Note: the PDK is modified. The flow below ran on ASAP7 with modified .lib files, in which the cells' delays, pin capacitances and power were randomly rescaled. The results are therefore not those of the original ASAP7. The other PDK files (.lef, .gds, wire RC) are unchanged.

$ cat config.mk
export PLATFORM = asap7
export DESIGN_NAME = instr_sequencer
export DESIGN_NICKNAME = d
export VERILOG_FILES = /design/src/rtl/instr_sequencer.sv
export SDC_FILE = /design/constraint.sdc
export NUM_CORES = 1
export LEC_CHECK = 0
export ABC_AREA = 1
export BUFFER_PORTS_ARGS = -buffer_cell BUFx2_ASAP7_75t_R
export CAP_MARGIN = 20
export CORE_UTILIZATION = 60
export CORNER = TC
export DETAILED_ROUTE_END_ITERATION = 7
export GPL_TIMING_DRIVEN = 0
export PLACE_DENSITY = 0.92
export SLEW_MARGIN = 5
export SYNTH_ARGS = -nofsm -noshare
export SYNTH_HDL_FRONTEND = slang
export SYNTH_SLANG_ARGS = --single-unit
export TC_NLDM_LIB_FILES = /design/modified/asap7sc7p5t_AO_RVT_TT_nldm_211120.lib /design/modified/asap7sc7p5t_INVBUF_RVT_TT_nldm_220122.lib /design/modified/asap7sc7p5t_OA_RVT_TT_nldm_211120.lib /design/modified/asap7sc7p5t_SIMPLE_RVT_TT_nldm_211120.lib /design/modified/asap7sc7p5t_SEQ_RVT_TT_nldm_220123.lib
$ cat constraint.sdc
# times in ps, capacitances in fF
create_clock -name clk_i -period 430 [get_ports clk_i]
set_input_delay 21.5 -clock clk_i [delete_from_list [all_inputs] [get_ports clk_i]]
set_output_delay 21.5 -clock clk_i [all_outputs]
set_load 2 [all_outputs]
$ cat src/rtl/instr_sequencer.sv
// Fetch/decode/execute/writeback sequencer for the 8-bit FMAT core.
// Owns PC and IR, runs the instruction and data-memory handshakes, and keeps retire/cycle counters.
module instr_sequencer #(
   parameter logic [7:0] RESET_PC    = 8'h00,
   parameter int         MEM_TIMEOUT = 15,
   parameter int         CNT_W       = 16
) (
   input  logic             clk_i,
   input  logic             rst_n_i,
   input  logic             start_i,
   output logic             instrReq_o,
   output logic [7:0]       instrAddr_o,
   input  logic             instrValid_i,
   input  logic [7:0]       instrData_i,
   output logic [7:0]       instr_o,
   input  logic             halt_i,
   input  logic [1:0]       destination_i,
   input  logic             regfileWriteEnable_i,
   input  logic [7:0]       jumpAddr_i,
   input  logic [7:0]       aluResult_i,
   output logic             dataReq_o,
   input  logic             dataAck_i,
   output logic             regfileWriteStrobe_o,
   output logic [7:0]       pc_o,
   output logic             busy_o,
   output logic             halted_o,
   output logic             fault_o,
   output logic [CNT_W-1:0] instrCount_o,
   output logic [CNT_W-1:0] cycleCount_o
);

   typedef enum logic [2:0] {
      S_IDLE, S_FETCH, S_DECODE, S_EXECUTE, S_MEM, S_WRITEBACK, S_HALTED, S_FAULT
   } state_t;

   localparam logic [7:0]       TMO_LIM  = 8'(MEM_TIMEOUT);
   localparam logic [CNT_W-1:0] CNT_MAX  = {CNT_W{1'b1}};
   localparam logic [1:0]       DEST_MEM = 2'd2;

   state_t     state;
   state_t     state_d;
   logic [7:0] tmo;
   logic       mem_expire;
   logic       jump_taken;
   logic       unused_alu;

   // Only bit 0 of the ALU result carries the JUMPIF condition.
   assign unused_alu  = ^aluResult_i[7:1];
   assign mem_expire  = (tmo + 8'd1) == TMO_LIM;
   assign jump_taken  = (instr_o[7:4] == 4'hF) && aluResult_i[0];
   assign instrAddr_o = pc_o;
   assign regfileWriteStrobe_o = (state == S_WRITEBACK) && regfileWriteEnable_i;

   always_comb begin
      state_d = state;
      case (state)
         S_IDLE, S_HALTED, S_FAULT: if (start_i) state_d = S_FETCH;
         S_FETCH:    if (instrValid_i) state_d = S_DECODE;
         S_DECODE:   state_d = S_EXECUTE;
         S_EXECUTE: begin
            if (halt_i)                           state_d = S_HALTED;
            else if (destination_i == DEST_MEM)   state_d = S_MEM;
            else                                  state_d = S_WRITEBACK;
         end
         // An acknowledge on the expiry cycle still wins over the timeout.
         S_MEM: begin
            if (dataAck_i)       state_d = S_WRITEBACK;
            else if (mem_expire) state_d = S_FAULT;
         end
         S_WRITEBACK: state_d = S_FETCH;
         default:     state_d = S_IDLE;
      endcase
   end

   // Status outputs are registered from the next state so they line up with it.
   always_ff @(posedge clk_i) begin
      if (!rst_n_i) begin
         state        <= S_IDLE;
         pc_o         <= RESET_PC;
         instr_o      <= 8'h00;
         tmo          <= 8'h00;
         instrCount_o <= '0;
         cycleCount_o <= '0;
         instrReq_o   <= 1'b0;
         dataReq_o    <= 1'b0;
         busy_o       <= 1'b0;
         halted_o     <= 1'b0;
         fault_o      <= 1'b0;
      end else begin
         state      <= state_d;
         instrReq_o <= (state_d == S_FETCH);
         dataReq_o  <= (state_d == S_MEM);
         busy_o     <= (state_d inside {S_FETCH, S_DECODE, S_EXECUTE, S_MEM, S_WRITEBACK});
         halted_o   <= (state_d == S_HALTED);
         fault_o    <= (state_d == S_FAULT);

         if (busy_o && (cycleCount_o != CNT_MAX))
            cycleCount_o <= cycleCount_o + 1'b1;

         case (state)
            S_IDLE, S_HALTED, S_FAULT: begin
               if (start_i) begin
                  pc_o         <= RESET_PC;
                  instrCount_o <= '0;
                  cycleCount_o <= '0;
               end
            end
            S_FETCH: if (instrValid_i) instr_o <= instrData_i;
            S_EXECUTE: begin
               tmo <= 8'h00;
               if (halt_i && (instrCount_o != CNT_MAX))
                  instrCount_o <= instrCount_o + 1'b1;
            end
            S_MEM: if (!dataAck_i) tmo <= tmo + 8'd1;
            S_WRITEBACK: begin
               if (instrCount_o != CNT_MAX)
                  instrCount_o <= instrCount_o + 1'b1;
               pc_o <= jump_taken ? jumpAddr_i : pc_o + 8'd1;
            end
            default: ;
         endcase
      end
   end

endmodule

$ cat asap7_excerpts/config.mk
# Some lines of asap7/config.mk
# A value set with ?= is a default, which the design's own settings replace.
export DONT_USE_CELLS          = *x1p*_ASAP7* *xp*_ASAP7*
export DONT_USE_CELLS          += SDF* ICG*
export PLACE_DENSITY ?= 0.60
export MIN_ROUTING_LAYER       ?= M2
export MIN_CLK_ROUTING_LAYER   ?= M4
export MAX_ROUTING_LAYER       ?= M7
$ cat asap7_excerpts/tech.lef
# Some lines of asap7/lef/asap7_tech_1x_201209.lef
LAYER M1
  TYPE ROUTING ;
  DIRECTION VERTICAL ;
  PITCH 0.036 ;
  WIDTH 0.018 ;
END M1
LAYER M2
  TYPE ROUTING ;
  DIRECTION HORIZONTAL ;
  WIDTH 0.018 ;
  PITCH 0.045 0.036 ;
END M2
LAYER M3
  TYPE ROUTING ;
  DIRECTION VERTICAL ;
  PITCH 0.036 ;
  WIDTH 0.018 ;
END M3
LAYER M4
  TYPE ROUTING ;
  DIRECTION HORIZONTAL ;
  PITCH 0.048 ;
  WIDTH 0.024 ;
END M4
LAYER M5
  TYPE ROUTING ;
  DIRECTION VERTICAL ;
  PITCH 0.048 ;
  WIDTH 0.024 ;
END M5
LAYER M6
  TYPE ROUTING ;
  DIRECTION HORIZONTAL ;
  PITCH 0.064 ;
  WIDTH 0.032 ;
END M6
LAYER M7
  TYPE ROUTING ;
  DIRECTION VERTICAL ;
  PITCH 0.064 ;
  WIDTH 0.032 ;
  TYPE ROUTING ;
  DIRECTION VERTICAL ;
END M7
# Some lines of asap7/lef/asap7sc7p5t_28_R_1x_220121a.lef
SITE asap7sc7p5t
  CLASS CORE ;
  SIZE 0.054 BY 0.270 ;
END asap7sc7p5t
$ cat asap7_excerpts/setRC.tcl
# Some lines of asap7/setRC.tcl
# Resistance in kohm and capacitance in fF, per um of wire. Final timing uses extracted values instead.
set_layer_rc -layer M2 -resistance 4.62311E-02 -capacitance 1.84542E-01
set_layer_rc -layer M3 -resistance 3.63251E-02 -capacitance 1.53955E-01
set_layer_rc -layer M4 -resistance 2.03083E-02 -capacitance 1.89434E-01
set_layer_rc -layer M5 -resistance 1.93005E-02 -capacitance 1.71593E-01
set_layer_rc -layer M6 -resistance 1.18619E-02 -capacitance 1.76146E-01
set_layer_rc -layer M7 -resistance 1.25311E-02 -capacitance 1.47030E-01
set_wire_rc -signal -resistance 3.23151E-02 -capacitance 1.73323E-01
set_wire_rc -clock -resistance 5.13971E-02 -capacitance 1.44549E-01
$ cat asap7_excerpts/modified/cells.lib
/* modified .lib: these are not the original PDK's values */
/* An excerpt, not the whole library; the values are the modified ones that the flow read. Cells:
   for some kinds of gate, the type with the most instances after synthesis (run 1). Some cells of
   the worst setup path after synthesis (run 1) are included. Delay tables are given for some arcs
   of that path, cut to the rows and columns near its slews and loads. The other tables are samples,
   cut to their first index points. Units and nominal conditions, the same in each file, are given
   once. Everything else is left out. */
/* /design/modified/asap7sc7p5t_AO_RVT_TT_nldm_211120.lib (modified) */
library (asap7sc7p5t_AO_RVT_TT_nldm_211120) {
  delay_model : table_lookup;
  capacitive_load_unit (1,ff);
  leakage_power_unit : "1pW";
  time_unit : "1ps";
  voltage_unit : "1V";
  nom_voltage : 0.7;
  lu_table_template (delay_template_7x7_x1) {
    variable_1 : input_net_transition;
    variable_2 : total_output_net_capacitance;
  }
  power_lut_template (power_template_7x7_x1) {
    variable_1 : input_transition_time;
    variable_2 : total_output_net_capacitance;
  }
  cell (AO31x2_ASAP7_75t_R) {
    area : 0.23328;
    pin (Y) {
      direction : output;
      function : "(A1 * A2 * A3) + (B)";
      timing () {
        related_pin : "A1";
        timing_sense : positive_unate;
        timing_type : combinational;
        cell_rise (delay_template_7x7_x1) {
          index_1 ("10, 20");
          index_2 ("5.76, 11.52");
          values ( \
            "23.6408, 32.3746", \
            "25.8496, 34.5817" \
          );
        }
      }
    }
    pin (A1) {
      direction : input;
      capacitance : 1.24047;
      rise_capacitance : 1.22694;
      fall_capacitance : 1.24047;
    }
    pin (A2) {
      direction : input;
      capacitance : 1.15465;
      rise_capacitance : 1.15465;
      fall_capacitance : 1.15247;
    }
    pin (A3) {
      direction : input;
      capacitance : 1.14313;
      rise_capacitance : 1.14313;
      fall_capacitance : 1.13995;
    }
    pin (B) {
      direction : input;
      capacitance : 1.02119;
      rise_capacitance : 1.02119;
      fall_capacitance : 1.01981;
    }
  }
  cell (AOI21x1_ASAP7_75t_R) {
    area : 0.11664;
    leakage_power () {
      value : 309.78;
    }
    pin (Y) {
      direction : output;
      function : "(!A1 * !B) + (!A2 * !B)";
      internal_power () {
        related_pin : "B";
        when : "(!A1 * !A2)";
        rise_power (power_template_7x7_x1) {
          index_1 ("5, 10, 20");
          index_2 ("0.36, 0.72, 1.44");
          values ( \
            "0.395705, 0.401862, 0.409375", \
            "0.386743, 0.394401, 0.401329", \
            "0.386334, 0.386239, 0.388643" \
          );
        }
      }
    }
    pin (A1) {
      direction : input;
      capacitance : 1.24602;
      rise_capacitance : 1.23069;
      fall_capacitance : 1.24602;
    }
    pin (A2) {
      direction : input;
      capacitance : 1.07888;
      rise_capacitance : 1.07888;
      fall_capacitance : 1.07796;
    }
    pin (B) {
      direction : input;
      capacitance : 1.27049;
      rise_capacitance : 1.27049;
      fall_capacitance : 1.26829;
    }
  }
}
/* /design/modified/asap7sc7p5t_INVBUF_RVT_TT_nldm_220122.lib (modified) */
library (asap7sc7p5t_INVBUF_RVT_TT_nldm_211120) {
  lu_table_template (delay_template_7x7_x1) {
    variable_1 : input_net_transition;
    variable_2 : total_output_net_capacitance;
  }
  cell (BUFx2_ASAP7_75t_R) {
    area : 0.0729;
    leakage_power () {
      value : 356.072;
    }
    pin (Y) {
      direction : output;
      function : "A";
    }
    pin (A) {
      direction : input;
      capacitance : 0.571679;
      rise_capacitance : 0.571679;
      fall_capacitance : 0.571626;
    }
  }
  cell (BUFx3_ASAP7_75t_R) {
    area : 0.08748;
    pin (Y) {
      direction : output;
      function : "A";
      timing () {
        related_pin : "A";
        timing_sense : positive_unate;
        timing_type : combinational;
        cell_fall (delay_template_7x7_x1) {
          index_1 ("10, 20");
          index_2 ("2.88, 5.76");
          values ( \
            "17.8928, 21.1615", \
            "21.0857, 24.3363" \
          );
        }
      }
    }
    pin (A) {
      direction : input;
      capacitance : 0.673661;
      rise_capacitance : 0.673661;
      fall_capacitance : 0.673636;
    }
  }
  cell (INVx1_ASAP7_75t_R) {
    area : 0.04374;
    leakage_power () {
      value : 74.6918;
    }
    pin (Y) {
      direction : output;
      function : "!A";
    }
    pin (A) {
      direction : input;
      capacitance : 0.750113;
      rise_capacitance : 0.750113;
      fall_capacitance : 0.749773;
    }
  }
  cell (INVx2_ASAP7_75t_R) {
    area : 0.05832;
    pin (Y) {
      direction : output;
      function : "!A";
      timing () {
        related_pin : "A";
        timing_sense : negative_unate;
        timing_type : combinational;
        cell_rise (delay_template_7x7_x1) {
          index_1 ("20, 40");
          index_2 ("2.88, 5.76, 11.52");
          values ( \
            "12.1517, 17.04, 26.3326", \
            "16.4685, 22.8052, 32.4722" \
          );
        }
      }
    }
    pin (A) {
      direction : input;
      capacitance : 1.4433;
      rise_capacitance : 1.4433;
      fall_capacitance : 1.44185;
    }
  }
}
/* /design/modified/asap7sc7p5t_OA_RVT_TT_nldm_211120.lib (modified) */
library (asap7sc7p5t_OA_RVT_TT_nldm_211120) {
  lu_table_template (delay_template_7x7_x1) {
    variable_1 : input_net_transition;
    variable_2 : total_output_net_capacitance;
  }
  cell (OA21x2_ASAP7_75t_R) {
    area : 0.10206;
    leakage_power () {
      value : 376.983;
    }
    pin (Y) {
      direction : output;
      function : "(A1 * B) + (A2 * B)";
      timing () {
        related_pin : "A1";
        timing_sense : positive_unate;
        timing_type : combinational;
        cell_rise (delay_template_7x7_x1) {
          index_1 ("5, 10, 20");
          index_2 ("1.44, 2.88, 5.76");
          values ( \
            "22.0866, 25.9483, 32.6509", \
            "23.6792, 27.5382, 34.2325", \
            "27.1454, 30.9459, 37.652" \
          );
        }
      }
    }
    pin (A1) {
      direction : input;
      capacitance : 0.654527;
      rise_capacitance : 0.645631;
      fall_capacitance : 0.654527;
    }
    pin (A2) {
      direction : input;
      capacitance : 0.690171;
      rise_capacitance : 0.68903;
      fall_capacitance : 0.690171;
    }
    pin (B) {
      direction : input;
      capacitance : 0.675732;
      rise_capacitance : 0.675732;
      fall_capacitance : 0.666831;
    }
  }
}
/* /design/modified/asap7sc7p5t_SIMPLE_RVT_TT_nldm_211120.lib (modified) */
library (asap7sc7p5t_SIMPLE_RVT_TT_nldm_211120) {
  lu_table_template (delay_template_7x7_x1) {
    variable_1 : input_net_transition;
    variable_2 : total_output_net_capacitance;
  }
  power_lut_template (power_template_7x7_x1) {
    variable_1 : input_transition_time;
    variable_2 : total_output_net_capacitance;
  }
  cell (AND3x1_ASAP7_75t_R) {
    area : 0.08748;
    leakage_power () {
      value : 137.034;
    }
    pin (Y) {
      direction : output;
      function : "(A * B * C)";
      timing () {
        related_pin : "A";
        timing_sense : positive_unate;
        timing_type : combinational;
        cell_rise (delay_template_7x7_x1) {
          index_1 ("5, 10, 20");
          index_2 ("0.72, 1.44, 2.88");
          values ( \
            "19.7129, 23.117, 28.9388", \
            "20.8791, 24.3258, 30.0807", \
            "23.4586, 26.8062, 32.6178" \
          );
        }
      }
    }
    pin (A) {
      direction : input;
      capacitance : 0.672321;
      rise_capacitance : 0.671576;
      fall_capacitance : 0.672321;
    }
    pin (B) {
      direction : input;
      capacitance : 0.630437;
      rise_capacitance : 0.630437;
      fall_capacitance : 0.616855;
    }
    pin (C) {
      direction : input;
      capacitance : 0.629611;
      rise_capacitance : 0.629611;
      fall_capacitance : 0.614776;
    }
  }
  cell (NAND2x1_ASAP7_75t_R) {
    area : 0.08748;
    leakage_power () {
      value : 116.781;
    }
    pin (Y) {
      direction : output;
      function : "(!A) + (!B)";
      timing () {
        related_pin : "B";
        timing_sense : negative_unate;
        timing_type : combinational;
        cell_fall (delay_template_7x7_x1) {
          index_1 ("5, 10, 20");
          index_2 ("0.72, 1.44");
          values ( \
            "5.47873, 7.27421", \
            "6.84073, 8.63058", \
            "8.58127, 11.0114" \
          );
        }
      }
      internal_power () {
        related_pin : "B";
        rise_power (power_template_7x7_x1) {
          index_1 ("5, 10, 20");
          index_2 ("0.72, 1.44");
          values ( \
            "0.158994, 0.165319", \
            "0.152739, 0.157694", \
            "0.146551, 0.150322" \
          );
        }
      }
    }
    pin (A) {
      direction : input;
      capacitance : 1.25753;
      rise_capacitance : 1.25753;
      fall_capacitance : 1.21154;
    }
    pin (B) {
      direction : input;
      capacitance : 1.25772;
      rise_capacitance : 1.25583;
      fall_capacitance : 1.25772;
    }
  }
  cell (NOR2x1_ASAP7_75t_R) {
    area : 0.08748;
    leakage_power () {
      value : 103.399;
    }
    pin (Y) {
      direction : output;
      function : "(!A * !B)";
      timing () {
        related_pin : "A";
        timing_sense : negative_unate;
        timing_type : combinational;
        cell_rise (delay_template_7x7_x1) {
          index_1 ("5, 10");
          index_2 ("0.72, 1.44");
          values ( \
            "12.155, 15.8294", \
            "14.1242, 17.8276" \
          );
        }
      }
    }
    pin (A) {
      direction : input;
      capacitance : 1.11151;
      rise_capacitance : 1.06975;
      fall_capacitance : 1.11151;
    }
    pin (B) {
      direction : input;
      capacitance : 1.12907;
      rise_capacitance : 1.12907;
      fall_capacitance : 1.12633;
    }
  }
  cell (OR3x1_ASAP7_75t_R) {
    area : 0.08748;
    leakage_power () {
      value : 248.942;
    }
    pin (Y) {
      direction : output;
      function : "(A) + (B) + (C)";
    }
    pin (A) {
      direction : input;
      capacitance : 0.532358;
      rise_capacitance : 0.532358;
      fall_capacitance : 0.530471;
    }
    pin (B) {
      direction : input;
      capacitance : 0.497756;
      rise_capacitance : 0.487569;
      fall_capacitance : 0.497756;
    }
    pin (C) {
      direction : input;
      capacitance : 0.498013;
      rise_capacitance : 0.486876;
      fall_capacitance : 0.498013;
    }
  }
  cell (OR4x2_ASAP7_75t_R) {
    area : 0.11664;
    pin (Y) {
      direction : output;
      function : "(A) + (B) + (C) + (D)";
      timing () {
        related_pin : "A";
        timing_sense : positive_unate;
        timing_type : combinational;
        cell_fall (delay_template_7x7_x1) {
          index_1 ("20, 40");
          index_2 ("2.88, 5.76");
          values ( \
            "39.6655, 45.7416", \
            "44.2395, 50.2905" \
          );
        }
      }
    }
    pin (A) {
      direction : input;
      capacitance : 0.534827;
      rise_capacitance : 0.534827;
      fall_capacitance : 0.533913;
    }
    pin (B) {
      direction : input;
      capacitance : 0.496419;
      rise_capacitance : 0.485872;
      fall_capacitance : 0.496419;
    }
    pin (C) {
      direction : input;
      capacitance : 0.493492;
      rise_capacitance : 0.483251;
      fall_capacitance : 0.493492;
    }
    pin (D) {
      direction : input;
      capacitance : 0.509164;
      rise_capacitance : 0.498092;
      fall_capacitance : 0.509164;
    }
  }
  cell (XOR2x2_ASAP7_75t_R) {
    area : 0.16038;
    leakage_power () {
      value : 397.23;
    }
    pin (Y) {
      direction : output;
      function : "(A * !B) + (!A * B)";
      timing () {
        related_pin : "A";
        timing_sense : positive_unate;
        timing_type : combinational;
        when : "!B";
        cell_rise (delay_template_7x7_x1) {
          index_1 ("5, 10");
          index_2 ("1.44, 2.88");
          values ( \
            "27.7728, 32.4829", \
            "29.2272, 33.9341" \
          );
        }
      }
    }
    pin (A) {
      direction : input;
      capacitance : 1.02213;
      rise_capacitance : 0.931453;
      fall_capacitance : 1.02213;
    }
    pin (B) {
      direction : input;
      capacitance : 1.07895;
      rise_capacitance : 1.07895;
      fall_capacitance : 1.07041;
    }
  }
}
/* /design/modified/asap7sc7p5t_SEQ_RVT_TT_nldm_220123.lib (modified) */
library (asap7sc7p5t_SEQ_RVT_TT_nldm_220123) {
  lu_table_template (delay_template_7x7) {
    variable_1 : input_net_transition;
    variable_2 : total_output_net_capacitance;
  }
  power_lut_template (passive_power_template_7x1) {
    variable_1 : input_transition_time;
  }
  cell (DFFHQNx1_ASAP7_75t_R) {
    area : 0.2916;
    leakage_power () {
      value : 514.611;
    }
    pin (QN) {
      direction : output;
      function : "IQN";
      timing () {
        related_pin : "CLK";
        timing_sense : non_unate;
        timing_type : rising_edge;
        cell_fall (delay_template_7x7) {
          index_1 ("5, 10, 20");
          index_2 ("0.72, 1.44, 2.88");
          values ( \
            "53.5679, 59.7423, 69.555", \
            "55.6197, 61.7925, 71.6061", \
            "59.4799, 65.6545, 75.4661" \
          );
        }
      }
    }
    pin (CLK) {
      direction : input;
      capacitance : 0.403526;
      rise_capacitance : 0.403297;
      fall_capacitance : 0.403526;
      internal_power () {
        when : "(!D * !QN)";
        fall_power (passive_power_template_7x1) {
          index_1 ("5, 10");
          values ( \
            "0.487761, 0.484844" \
          );
        }
      }
    }
    pin (D) {
      direction : input;
      capacitance : 0.474999;
      rise_capacitance : 0.474999;
      fall_capacitance : 0.47235;
    }
    ff (IQN,IQNN) {
      clocked_on : "CLK";
      next_state : "!D";
    }
  }
}
# results with the modified .lib
## The excerpt's cells in the synthesized netlist (run 1)

Cells by type:

| cell type | count | area of all instances (sq um) |
|---|---|---|
| INVx1 | 90 | 3.937 |
| DFFHQNx1 | 64 | 18.662 |
| NAND2x1 | 50 | 4.374 |
| AOI21x1 | 38 | 4.432 |
| OA21x2 | 31 | 3.164 |
| AND3x1 | 27 | 2.362 |
| OR3x1 | 26 | 2.274 |
| NOR2x1 | 17 | 1.487 |
| BUFx2 | 17 | 1.239 |
| XOR2x2 | 10 | 1.604 |
| AO31x2 | 2 | 0.467 |
| BUFx3 | 2 | 0.175 |
| INVx2 | 2 | 0.117 |
| OR4x2 | 1 | 0.117 |
| types not in the excerpt (17) | 85 | 9.506 |
| all cells | 462 | 53.917 |

## Cell delays on the worst setup path before layout (run 1)

No wires, ideal clock.

| launch | value |
|---|---|
| path kind | reg-to-reg |
| clock arrival at the launching flip-flop | 0.0 ps |

Arc by arc:

| cell type | pins | edges | input slew (ps) | fanout | load (fF) | cell delay (ps) | output arrival (ps) |
|---|---|---|---|---|---|---|---|
| DFFHQNx1 | CLK to QN | rise to fall | 0.0 | 3 | 2.51 | 65.0 | 65.0 |
| OR3x1 | B to Y | fall to fall | 38.2 | 1 | 0.67 | 28.5 | 93.5 |
| BUFx3 | A to Y | fall to fall | 10.1 | 6 | 4.71 | 20.0 | 113.5 |
| OR4x1 | D to Y | fall to fall | 13.2 | 5 | 3.17 | 41.0 | 154.5 |
| OR4x2 | A to Y | fall to fall | 25.3 | 4 | 5.50 | 46.4 | 200.9 |
| INVx2 | A to Y | fall to rise | 26.1 | 3 | 3.71 | 15.0 | 215.9 |
| AO31x2 | A1 to Y | rise to rise | 18.1 | 5 | 6.31 | 26.3 | 242.2 |
| BUFx6f | A to Y | rise to rise | 24.8 | 10 | 12.56 | 24.6 | 266.8 |
| NAND2x1 | B to Y | rise to fall | 19.9 | 1 | 1.25 | 10.3 | 277.2 |
| AOI21x1 | A1 to Y | fall to rise | 13.8 | 1 | 0.48 | 7.9 | 285.1 |

| at the end point | value |
|---|---|
| data arrival time | 285.1 ps |
| data required time | 405.5 ps |
| slack | 120.4 ps |

# results with the modified .lib
==> qor.yml, run 1 <==
status: "complete, no violations"
cts-buffers-inserted: 9
setup_viol: 0
fp.dieW_um: 11.5
antenna_left: 0
ys_types: 31
cts_sinks: 64
num-fill-cells: 437
m2Wirelength_um: 366
path_cells: "INVx1 -> AND2x2 -> AND3x1 -> BUFx2 -> INVx1 -> AND3x1 -> INVx1 -> AOI21x1 -> INVx1 -> AO21x1 -> AOI21x1"
finalPower_mw: 0.354
cp.required_ps: 468
rows: 34
grt_max_degree: 13
yosys_warnings: 1
crit_path_start: "state[0]"
cellPowerDensity_nw_per_um2: 5390
final_nets: 615
tightest_slew_ps: 81.5
cts_root_buf: "BUFx2"
max_stage_delay_ps: 87
setup.worst_path.start_class: "flip-flop"
drt_iter0_drc: 112
syn_nets: 495
h-tree-depth: 3
grt_pass1_wl_mm: 1.75
netlist_area_um2: 53.9
timing.rr.start: "state[0]"
yosys_register_bits: 64
end_kind: "flip-flop"
clock_latency_ps: 54
clock_skew_ps: 5.15
critical_path_class: "flip-flop to flip-flop"
gp_congestion: 0.546
rsz0062_at_grt: "no"
cp-endpoint: "busy_o"
diodes: 0
highest_layer: "M5"
clock_path_buffers: 2
finalSetupTns_ps: 0
relSlewSlack: 0.745
wl_m4_um: 106
final.min_clock_period_ps: 336
core_um2: 86.8
period_share: 0.781
die-area_um2: 132
grt_pass1_vias: 4135
io_buffers: 86
drt_wl_total_mm: 1.05
cpMostUsedCell: "INVx1"
cp_slowest_cell: "DFFHQNx1"
ioPinCount: 95
synth-seq-area-share: 0.346
vdd_drop_max_mv: 2.31
area_growth_pct: 22.0
grt_usage: 0.0986
dp_hpwl_um: 800
start_util: 0.622
drc: 0
avgSynthCellArea_um2: 0.117
hold_path.class: "input port to flip-flop"
wire_per_inst_um: 1.60
cts.clk_slew.worst_paths_ps: 30
drt-vias-per-instance: 6.43
layout_common_cells: "135 x BUFx2, 91 x INVx1, 64 x DFFHQNx1"
synthCells: 462
dieHeight_um: 11.5
detailroute.via_count: 4214
slew_viol_final: 0
cts_resized: 0
r2r-end: "busy_o"
grt_overflow: 0
p_leak_nw: 136
cts_tree: "built"
fmax_mhz: 2980
reg2reg_depth: 11
ff2ff_setup_slack_ps: 94
drive_gt1_frac: 0.387
cap_violations: 0
fin_util: 0.758
dr.pass1.iters: 2
path_max_fanout: 9
crit_arrival_ps: 374
wl_m3_um: 541
final_common_cell: "BUFx2"
hold_violations: 0
[sequential cells by signal (all words and copies together) (netlist names)]
register      count
dataReq_o         1
instrCount_o     16
instrReq_o        1
busy_o            1
state             3
instrAddr_o       8
tmo               8
fault_o           1
cycleCount_o     16
halted_o          1
instr_o           8
[routing by layer]
layer | vias up | track usage
M7 | - | 0
M6 | 0 | 0
M1 | 1716 | -
M2 | 2196 | 0.195
M5 | 0 | 0.0289
M4 | 54 | 0.0445
M3 | 248 | 0.211
[worst max-delay path, delay by kind of cell, from the launching register on]
family / cells / cell delay [ps]
compound gates: 3 / 49
flops: 1 / 87
buf+inv: 5 / 110
simple gates: 3 / 69
[metrics by stage]
stage | setup slack [ps] | hold WS, ps | cell area (um2) | instances
after CTS | 97.0 | 2.66 | 65.7 | 654
after detailed placement | 98.7 | 46.3 | 62.2 | 616
after floorplan | 120 | 31.5 | 53.9 | 462
after global placement | 104 | 46.1 | 62.2 | 616
final | 94.2 | 4.41 | 65.8 | 655
after global routing | 81.8 | 0.541 | 65.8 | 655
[cells by family (layout without fill, tap and decap cells)]
family,Yosys count,count (layout),share of synthesized area
XOR/XNOR,10,10,0.0297
buffers and inverters,113,238,0.109
AO/OA/AOI/OAI,113,113,0.234
AND/OR/NAND/NOR,162,162,0.281
flip-flops,64,64,0.346
[synthesized netlist by cell type, drive strengths merged]
cell    number  area, um2
AOI211       3      0.525
AOI21       38       4.43
INV         92       4.05
AND5         1      0.117
AO32         3      0.350
XOR2        10       1.60
AO22         1      0.131
DFFHQN      64       18.7
OR3         26       2.27
NAND2       60       5.83
OR4          5      0.525
AOI22        1      0.146
AND4         2      0.204
AND2        19       1.66
AO21        19       1.66
AO31         2      0.467
OA21        31       3.16
OR2          1     0.0875
BUF         21       1.82
NAND3        1      0.160
NOR2        20       1.92
AND3        27       2.36
OAI21       12       1.40
OA211        3      0.350
[worst min path at each step]
stage                         from        endpoint  slack [ps]  depth (start not counted)
finish               jumpAddr_i[7]  instrAddr_o[7]           4                          5
detailed placement  instrData_i[1]      instr_o[1]          46                          2
global placement    instrData_i[4]      instr_o[4]          46                          2
floorplan           instrData_i[0]      instr_o[0]          31                          1
global route         jumpAddr_i[7]  instrAddr_o[7]         0.5                          5
CTS                  jumpAddr_i[7]  instrAddr_o[7]           3                          5
[where the power goes]
group / leakage [nW] / total, mW / switching, mW / internal [mW]
registers: 31.5 / 0.158 / 0.00295 / 0.155
logic: 98.2 / 0.0689 / 0.0434 / 0.0255
clock network: 6.37 / 0.128 / 0.0650 / 0.0627
[timing repair]
item                                    4_1_cts  5_1_grt
setup buffers                                 0        0
hold buffers                                 22        1
endpoints found under the setup margin        0        0
hold endpoints to repair                     14        1
[final cells by class]
cell class	instances	area (um2)	area share
multi-input cells	285	29.4	0.447
clock buffers	13	1.76	0.0268
inverters	92	4.05	0.0616
flip-flops and latches	64	18.7	0.284
clock inverters	3	0.175	0.00266
repair buffers	109	7.95	0.121
plain buffers	21	1.82	0.0277
well taps	68	1.98	0.0301
Power figures use the tool's default switching activity.
==> inputs of run 2 (changes only) <==
--- a/config.mk
+++ b/config.mk
@@ -5,14 +5,14 @@
 export SDC_FILE = /design/constraint.sdc
 export NUM_CORES = 1
 export LEC_CHECK = 0
-export ABC_AREA = 1
+export ABC_AREA = 0
 export BUFFER_PORTS_ARGS = -buffer_cell BUFx2_ASAP7_75t_R
 export CAP_MARGIN = 20
-export CORE_UTILIZATION = 60
+export CORE_UTILIZATION = 55
 export CORNER = TC
 export DETAILED_ROUTE_END_ITERATION = 7
 export GPL_TIMING_DRIVEN = 0
-export PLACE_DENSITY = 0.92
+export PLACE_DENSITY = 0.86
 export SLEW_MARGIN = 5
 export SYNTH_ARGS = -nofsm -noshare
 export SYNTH_HDL_FRONTEND = slang
==> constraint.sdc (replaced) <==
# times in ps, capacitances in fF
create_clock -name clk_i -period 340 [get_ports clk_i]
set_input_delay 17 -clock clk_i [delete_from_list [all_inputs] [get_ports clk_i]]
set_output_delay 17 -clock clk_i [all_outputs]
set_load 2 [all_outputs]
# results with the modified .lib
==> qor.yml, run 2 <==
status: "complete, no violations"
grt_usage: 0.0985  # -0.000194
hold_path.class: "input port to flip-flop"
yosys_register_bits: 64  # unchanged
grt_max_degree: 11  # -2
netlist_area_um2: 53.4  # -1.0%
tightest_slew_ps: 83.4  # +1.83 ps
dp_hpwl_um: 849  # +6.0%
cts_sinks: 64  # unchanged
fp.dieW_um: 11.9  # +3.2%
dp.cells: 605  # -1.8%
p_leak_nw: 139  # +2.4%
wl_m3_um: 528  # -2.4%
synthArstFlopShare: 0  # unchanged
area_growth_pct: 21.0
start_util: 0.562  # -0.0598
crit_arrival_ps: 330  # -44 ps
final_nets: 595  # -3.3%
dr.pass1.iters: 7  # +5
cellPowerDensity_nw_per_um2: 6280  # +17%
switching_share: 0.302  # -0.0124
setup.worst_path.start_class: "flip-flop"
reg2reg_depth: 7  # -4
period_share: 0.859  # +0.0782
cap_violations: 0  # unchanged
io_buffers: 87  # +1.2%
clock_skew_ps: 4.55  # -0.602 ps
cts.clk_slew.worst_paths_ps: 26  # -4 ps
cp.required_ps: 378  # -90 ps
ys_types: 36  # +16%
p_int_mw: 0.283  # +17%
gp_congestion: 0.565  # +3.3%
layout_common_cells: "138 x BUFx2, 76 x INVx1, 64 x DFFHQNx1"
cts_root_buf: "BUFx2"
combPwrFrac: 0.198  # +0.003
drive_gt1_frac: 0.444  # +0.0577
grt_pass1_vias: 4129  # -0.15%
synthTopCellsByArea: "DFFHQNx1 35%, INVx1 6.1%, OR3x1 6.1%"
synth_top_area_frac: 0.350  # +0.00359
synthTopCellsByCount: "75 x INVx1, 64 x DFFHQNx1, 37 x OR3x1, 30 x AND2x2, 25 x OA21x2"
yosysMostFrequentCell: "INVx1"
detailroute.via_count: 4315  # +2.4%
clock_latency_ps: 54  # about the same
ff2ff_setup_slack_ps: 48  # -46 ps
relSlewSlack: 0.740  # -0.00573
critical_path_class: "flip-flop to flip-flop"
die-area_um2: 140  # +6.6%
grt_pass1_wl_mm: 1.82  # +4.1%
path_max_fanout: 10  # +1
timing.rr.start: "state[2]"
slew_viol_final: 0  # unchanged
dieHeight_um: 11.9  # +3.2%
power.switching_mw: 0.122  # +9.9%
drt_wl_total_mm: 1.09  # +4.1%
final_common_cell: "BUFx2"
rsz0062_at_grt: "no"
drc: 0  # unchanged
cts_setup_buffers: 0  # unchanged
hold_start: "instrData_i[1]"
grt_overflow: 0  # unchanged
fmax_mhz: 3420  # +15%
final.min_clock_period_ps: 292  # -43.7 ps
m2Wirelength_um: 394  # +7.7%
drt-vias-per-instance: 6.75  # +5.0%
clock_path_buffers: 2  # unchanged
hold_path_depth: 3  # -2
cts_resized: 0  # unchanged
sequentialPowerShare: 0.495  # +0.050
fin_cells: 639  # -2.4%
hold_violations: 0  # unchanged
finalSetupTns_ps: 0  # unchanged
cts-buffers-inserted: 9  # unchanged
core_um2: 95.0  # +9.5%
vdd_drop_max_mv: 2.10  # -8.9%
synth_top_area_cell: "DFFHQNx1"
h-tree-depth: 3  # unchanged
setup_viol: 0  # unchanged
drt_iter0_drc: 86  # -23%
diodes: 0  # unchanged
rows: 36  # +5.9%
reg_top3: "cycleCount_o: 16 flops, instrCount_o: 16 flops"
ioPinCount: 95  # unchanged
synth_top_flop_cell: "DFFHQNx1"
yosys_warnings: 1  # unchanged
antenna_left: 0  # unchanged
wl_m4_um: 126  # +19%
wire_per_inst_um: 1.71  # +6.7%
end_kind: "flip-flop"
synth-seq-area-share: 0.350  # +0.00359
clkPwrFrac: 0.306  # -0.054
synthCells: 446  # -3.5%
cts_tree: "built"
syn_nets: 479  # -3.2%
r2r-end: "instrCount_o[12]"
avgSynthCellArea_um2: 0.120  # +2.5%
min_to: "instr_o[1]"
run 2: worst max-delay path by stage:
stage / from / endpoint / slack [ps] / depth (start not counted)
after floorplan: state[2] / instrCount_o[12] / 64 / 7
final: state[2] / instrCount_o[12] / 48 / 7
after global placement: state[2] / instrCount_o[12] / 52 / 7
after global routing: state[2] / regfileWriteStrobe_o / 36 / 5
after detailed placement: state[2] / instrCount_o[12] / 50 / 7
after CTS: state[2] / regfileWriteStrobe_o / 48 / 5
run 2: repair_timing:
action                     CTS  global route
setup endpoints to repair    0             0
hold buffers                14             4
hold endpoints to repair    14             4
run 2: kinds of logic after synthesis:
kind of cell              share of synthesized area
AOI/OAI and AO/OA                             0.204
xor gates and xnor gates                     0.0309
DFF                                           0.350
buffers and inverters                         0.111
and+or+nand+nor                               0.305
run 2: area by class of cell:
class,count,area [um2]
buffer,29,2.51
fill,522,30.5
sequential,64,18.7
tap,72,2.10
clock buffer,15,1.39
inverter,77,3.43
clock inverter,1,0.0437
timing repair buffer,105,7.65
multi-input combinational,276,28.8
run 2: worst max-delay path, stage by stage, from the launching register on:
cell and delay, ps:
DFFHQNx1 82, BUFx6f 27, INVx2 13, OR3x1 39
OA211x2 49, BUFx6f 22, OR4x1 32, AOI221x1 11
run 2: power groups by stage:
stage               Clock (mW)  Combinational (mW)  Sequential, mW
floorplan                    0              0.0611           0.209
global placement             0              0.0764           0.209
detailed placement           0              0.0769           0.209
CTS                      0.126              0.0795           0.201
global route             0.133              0.0843           0.201
finish                   0.124              0.0804           0.201
run 2: stage by stage:
stage	worst slack, ps	power, mW	hold slack [ps]	cell area (um2)	utilization
finish	47.9	0.405	3.99	64.5	0.679
global route	35.9	0.419	0.187	64.5	0.679
detailed placement	49.6	0.286	49.5	61.8	0.651
floorplan	63.5	0.270	32.2	53.4	-
CTS	48.1	0.406	0.435	64.3	0.676
global placement	51.5	0.285	48.5	61.8	0.651
run 2: per-layer routing:
| metal | share of wire | track usage |
|---|---|---|
| M5 | 0.041 | 0.0247 |
| M2 | 0.36 | 0.216 |
| M4 | 0.12 | 0.0407 |
| M7 | 0 | 0 |
| M3 | 0.48 | 0.199 |
| M6 | 0 | 0 |
==> inputs of run 3 (changes only) <==
--- a/config.mk
+++ b/config.mk
@@ -5,7 +5,7 @@
 export SDC_FILE = /design/constraint.sdc
 export NUM_CORES = 1
 export LEC_CHECK = 0
-export ABC_AREA = 0
+export ABC_AREA = 1
 export BUFFER_PORTS_ARGS = -buffer_cell BUFx2_ASAP7_75t_R
 export CAP_MARGIN = 20
 export CORE_UTILIZATION = 55
# results with the modified .lib
==> qor.yml, run 3 (same netlist as run 1, synthesis figures left out) <==
cap_violations: 0  # unchanged
cts_root_buf: "BUFx2"
rows: 36  # unchanged
crit_arrival_ps: 379  # +49 ps
clock_skew_ps: 6.06  # +1.51 ps
start_util: 0.564  # +0.00271
clock_latency_ps: 55  # about the same
cts_tree: "built"
tightest_slew_ps: 80.2  # -3.12 ps
drive_gt1_frac: 0.392  # -0.0522
ioPinCount: 95  # unchanged
die-area_um2: 142  # +0.86%
drt_wl_total_mm: 1.06  # -3.3%
final_common_cell: "BUFx2"
antenna_left: 0  # unchanged
grt_max_degree: 12  # +1
cts.clk_slew.worst_paths_ps: 28  # +2 ps
core_um2: 95.5  # +0.55%
dr.pass1.iters: 4  # -3
design_area_um2: 65.8  # +2.0%
drt_iter0_drc: 85  # -1.2%
timing.rr.start: "instrCount_o[0]"
grt_overflow: 0  # unchanged
cellPowerDensity_nw_per_um2: 6190  # -1.4%
ff2ff_setup_slack_ps: 11  # -37 ps
cts_sinks: 64  # unchanged
dp_hpwl_um: 792  # -6.6%
hold_path.class: "input port to flip-flop"
h-tree-depth: 3  # unchanged
cp_slowest_cell: "DFFHQNx1"
reg2reg_depth: 9  # +2
setup_viol: 0  # unchanged
path_cells: "OR3x1 -> BUFx3 -> OR4x1 -> OR4x2 -> NOR2x2 -> AOI21x1 -> BUFx12f -> NAND2x2 -> AOI21x1"
m2Wirelength_um: 370  # -6.1%
reg_top3: "cycleCount_o: 16 flops, instrCount_o: 16 flops"
wl_m4_um: 106  # -16%
finalSetupTns_ps: 0  # unchanged
io_buffers: 86  # -1.1%
grt_usage: 0.0940  # -0.00442
cp.required_ps: 389  # +12 ps
rsz0062_at_grt: "no"
gp_congestion: 0.552  # -2.2%
critical_path_class: "flip-flop to flip-flop"
end_kind: "flip-flop"
final_nets: 623  # +4.7%
cts-buffers-inserted: 9  # unchanged
fmax_mhz: 3040  # -11%
hold_violations: 0  # unchanged
r2r-end: "instrCount_o[4]"
drc: 0  # unchanged
setup.worst_path.start_class: "flip-flop"
cts_resized: 0  # unchanged
cpMostUsedCell: "AOI21x1"
area_growth_pct: 22.1
relSlewSlack: 0.749  # +0.00974
cp-endpoint: "instrCount_o[4]"
p_leak_nw: 135  # -3.2%
vdd_drop_max_mv: 2.79  # +33%
dieHeight_um: 11.9  # +0.43%
diodes: 0  # unchanged
final.min_clock_period_ps: 329  # +37.2 ps
grt_pass1_wl_mm: 1.74  # -4.8%
wire_per_inst_um: 1.59  # -7.2%
clock_path_buffers: 2  # unchanged
max_stage_delay_ps: 77  # -5 ps
status: "complete, no violations"
drt-vias-per-instance: 6.24  # -7.6%
slew_viol_final: 0  # unchanged
period_share: 0.969  # +0.109
grt_pass1_vias: 4114  # -0.36%
dpl-instance-area_um2: 62.3  # +0.78%
layout_common_cells: "141 x BUFx2, 92 x INVx1, 64 x DFFHQNx1"
wl_m3_um: 525  # -0.57%
path_max_fanout: 10  # unchanged
finalPower_mw: 0.408  # +0.54%
detailroute.via_count: 4155  # -3.7%
fp.dieW_um: 11.9  # +0.43%
crit_path_start: "instrCount_o[0]"
run 3: cell types whose count changed in the layout (fill, tap and decap cells not counted), moves of 10 or more:
cell     delta
OR3x1      -11
NAND2x2    +10
AND2x2     -11
NAND2x1    +30
INVx1      +16
XOR2x2     +10
AOI21x1    +28
OA211x2    -20
run 3: repair_timing:
| item | in CTS | in global routing |
|---|---|---|
| hold buffers | 27 | 2 |
| endpoints found under the setup margin | 0 | 11 |
| setup buffers | 0 | 2 |
| endpoints found under the hold margin | 14 | 3 |
run 3: power by group:
group,internal [mW],switching (mW)
Sequential,0.196,0.00342
Clock,0.0426,0.0762
Combinational,0.0337,0.0559
Total,0.272,0.136
run 3: how the worst min path moves through the flow:
stage	from	endpoint	slack, ps	depth (start not counted)
2_1_floorplan	instrData_i[0]	instr_o[0]	27	1
3_3_place_gp	instrData_i[6]	instr_o[6]	42	2
3_5_place_dp	instrData_i[4]	instr_o[4]	42	2
4_1_cts	jumpAddr_i[5]	instrAddr_o[5]	0.6	5
5_1_grt	halt_i	instrCount_o[14]	3	6
6_report	halt_i	instrCount_o[14]	4	6
run 3: final cells by class:
| cell class | count | area [um2] |
|---|---|---|
| Multi-Input combinational cell | 285 | 29.4 |
| Buffer | 21 | 1.82 |
| Sequential cell | 64 | 18.7 |
| Tap cell | 72 | 2.10 |
| Inverter | 92 | 4.05 |
| Fill cell | 472 | 29.7 |
| Timing Repair Buffer | 117 | 8.56 |
| Clock inverter | 5 | 0.292 |
| Clock buffer | 10 | 0.977 |
run 3: metal layers:
metal	vias up	global-route usage	share of wire
M7	-	0	0
M6	0	0	0
M5	0	0.0350	0.052
M4	60	0.0361	0.10
M3	218	0.195	0.50
M2	2146	0.192	0.35
M1	1731	-	-
run 3: metrics by stage:
stage | cells | util | hold WS, ps | setup WS [ps]
5_1_grt | 666 | 0.689 | 2.50 | 2.48
2_1_floorplan | 462 | - | 27.0 | 30.4
4_1_cts | 662 | 0.686 | 0.564 | 7.10
3_3_place_gp | 620 | 0.652 | 41.6 | 13.2
6_report | 666 | 0.689 | 3.52 | 10.6
3_5_place_dp | 620 | 0.652 | 42.0 | 6.72
run 3: worst max-delay path: cells and delay by family (launching register included):
family / cells / cell delay [ps]
AND/OR/NAND/NOR: 5 / 157
flip-flops: 1 / 77
buffers and inverters: 2 / 52
AO/OA/AOI/OAI: 2 / 32
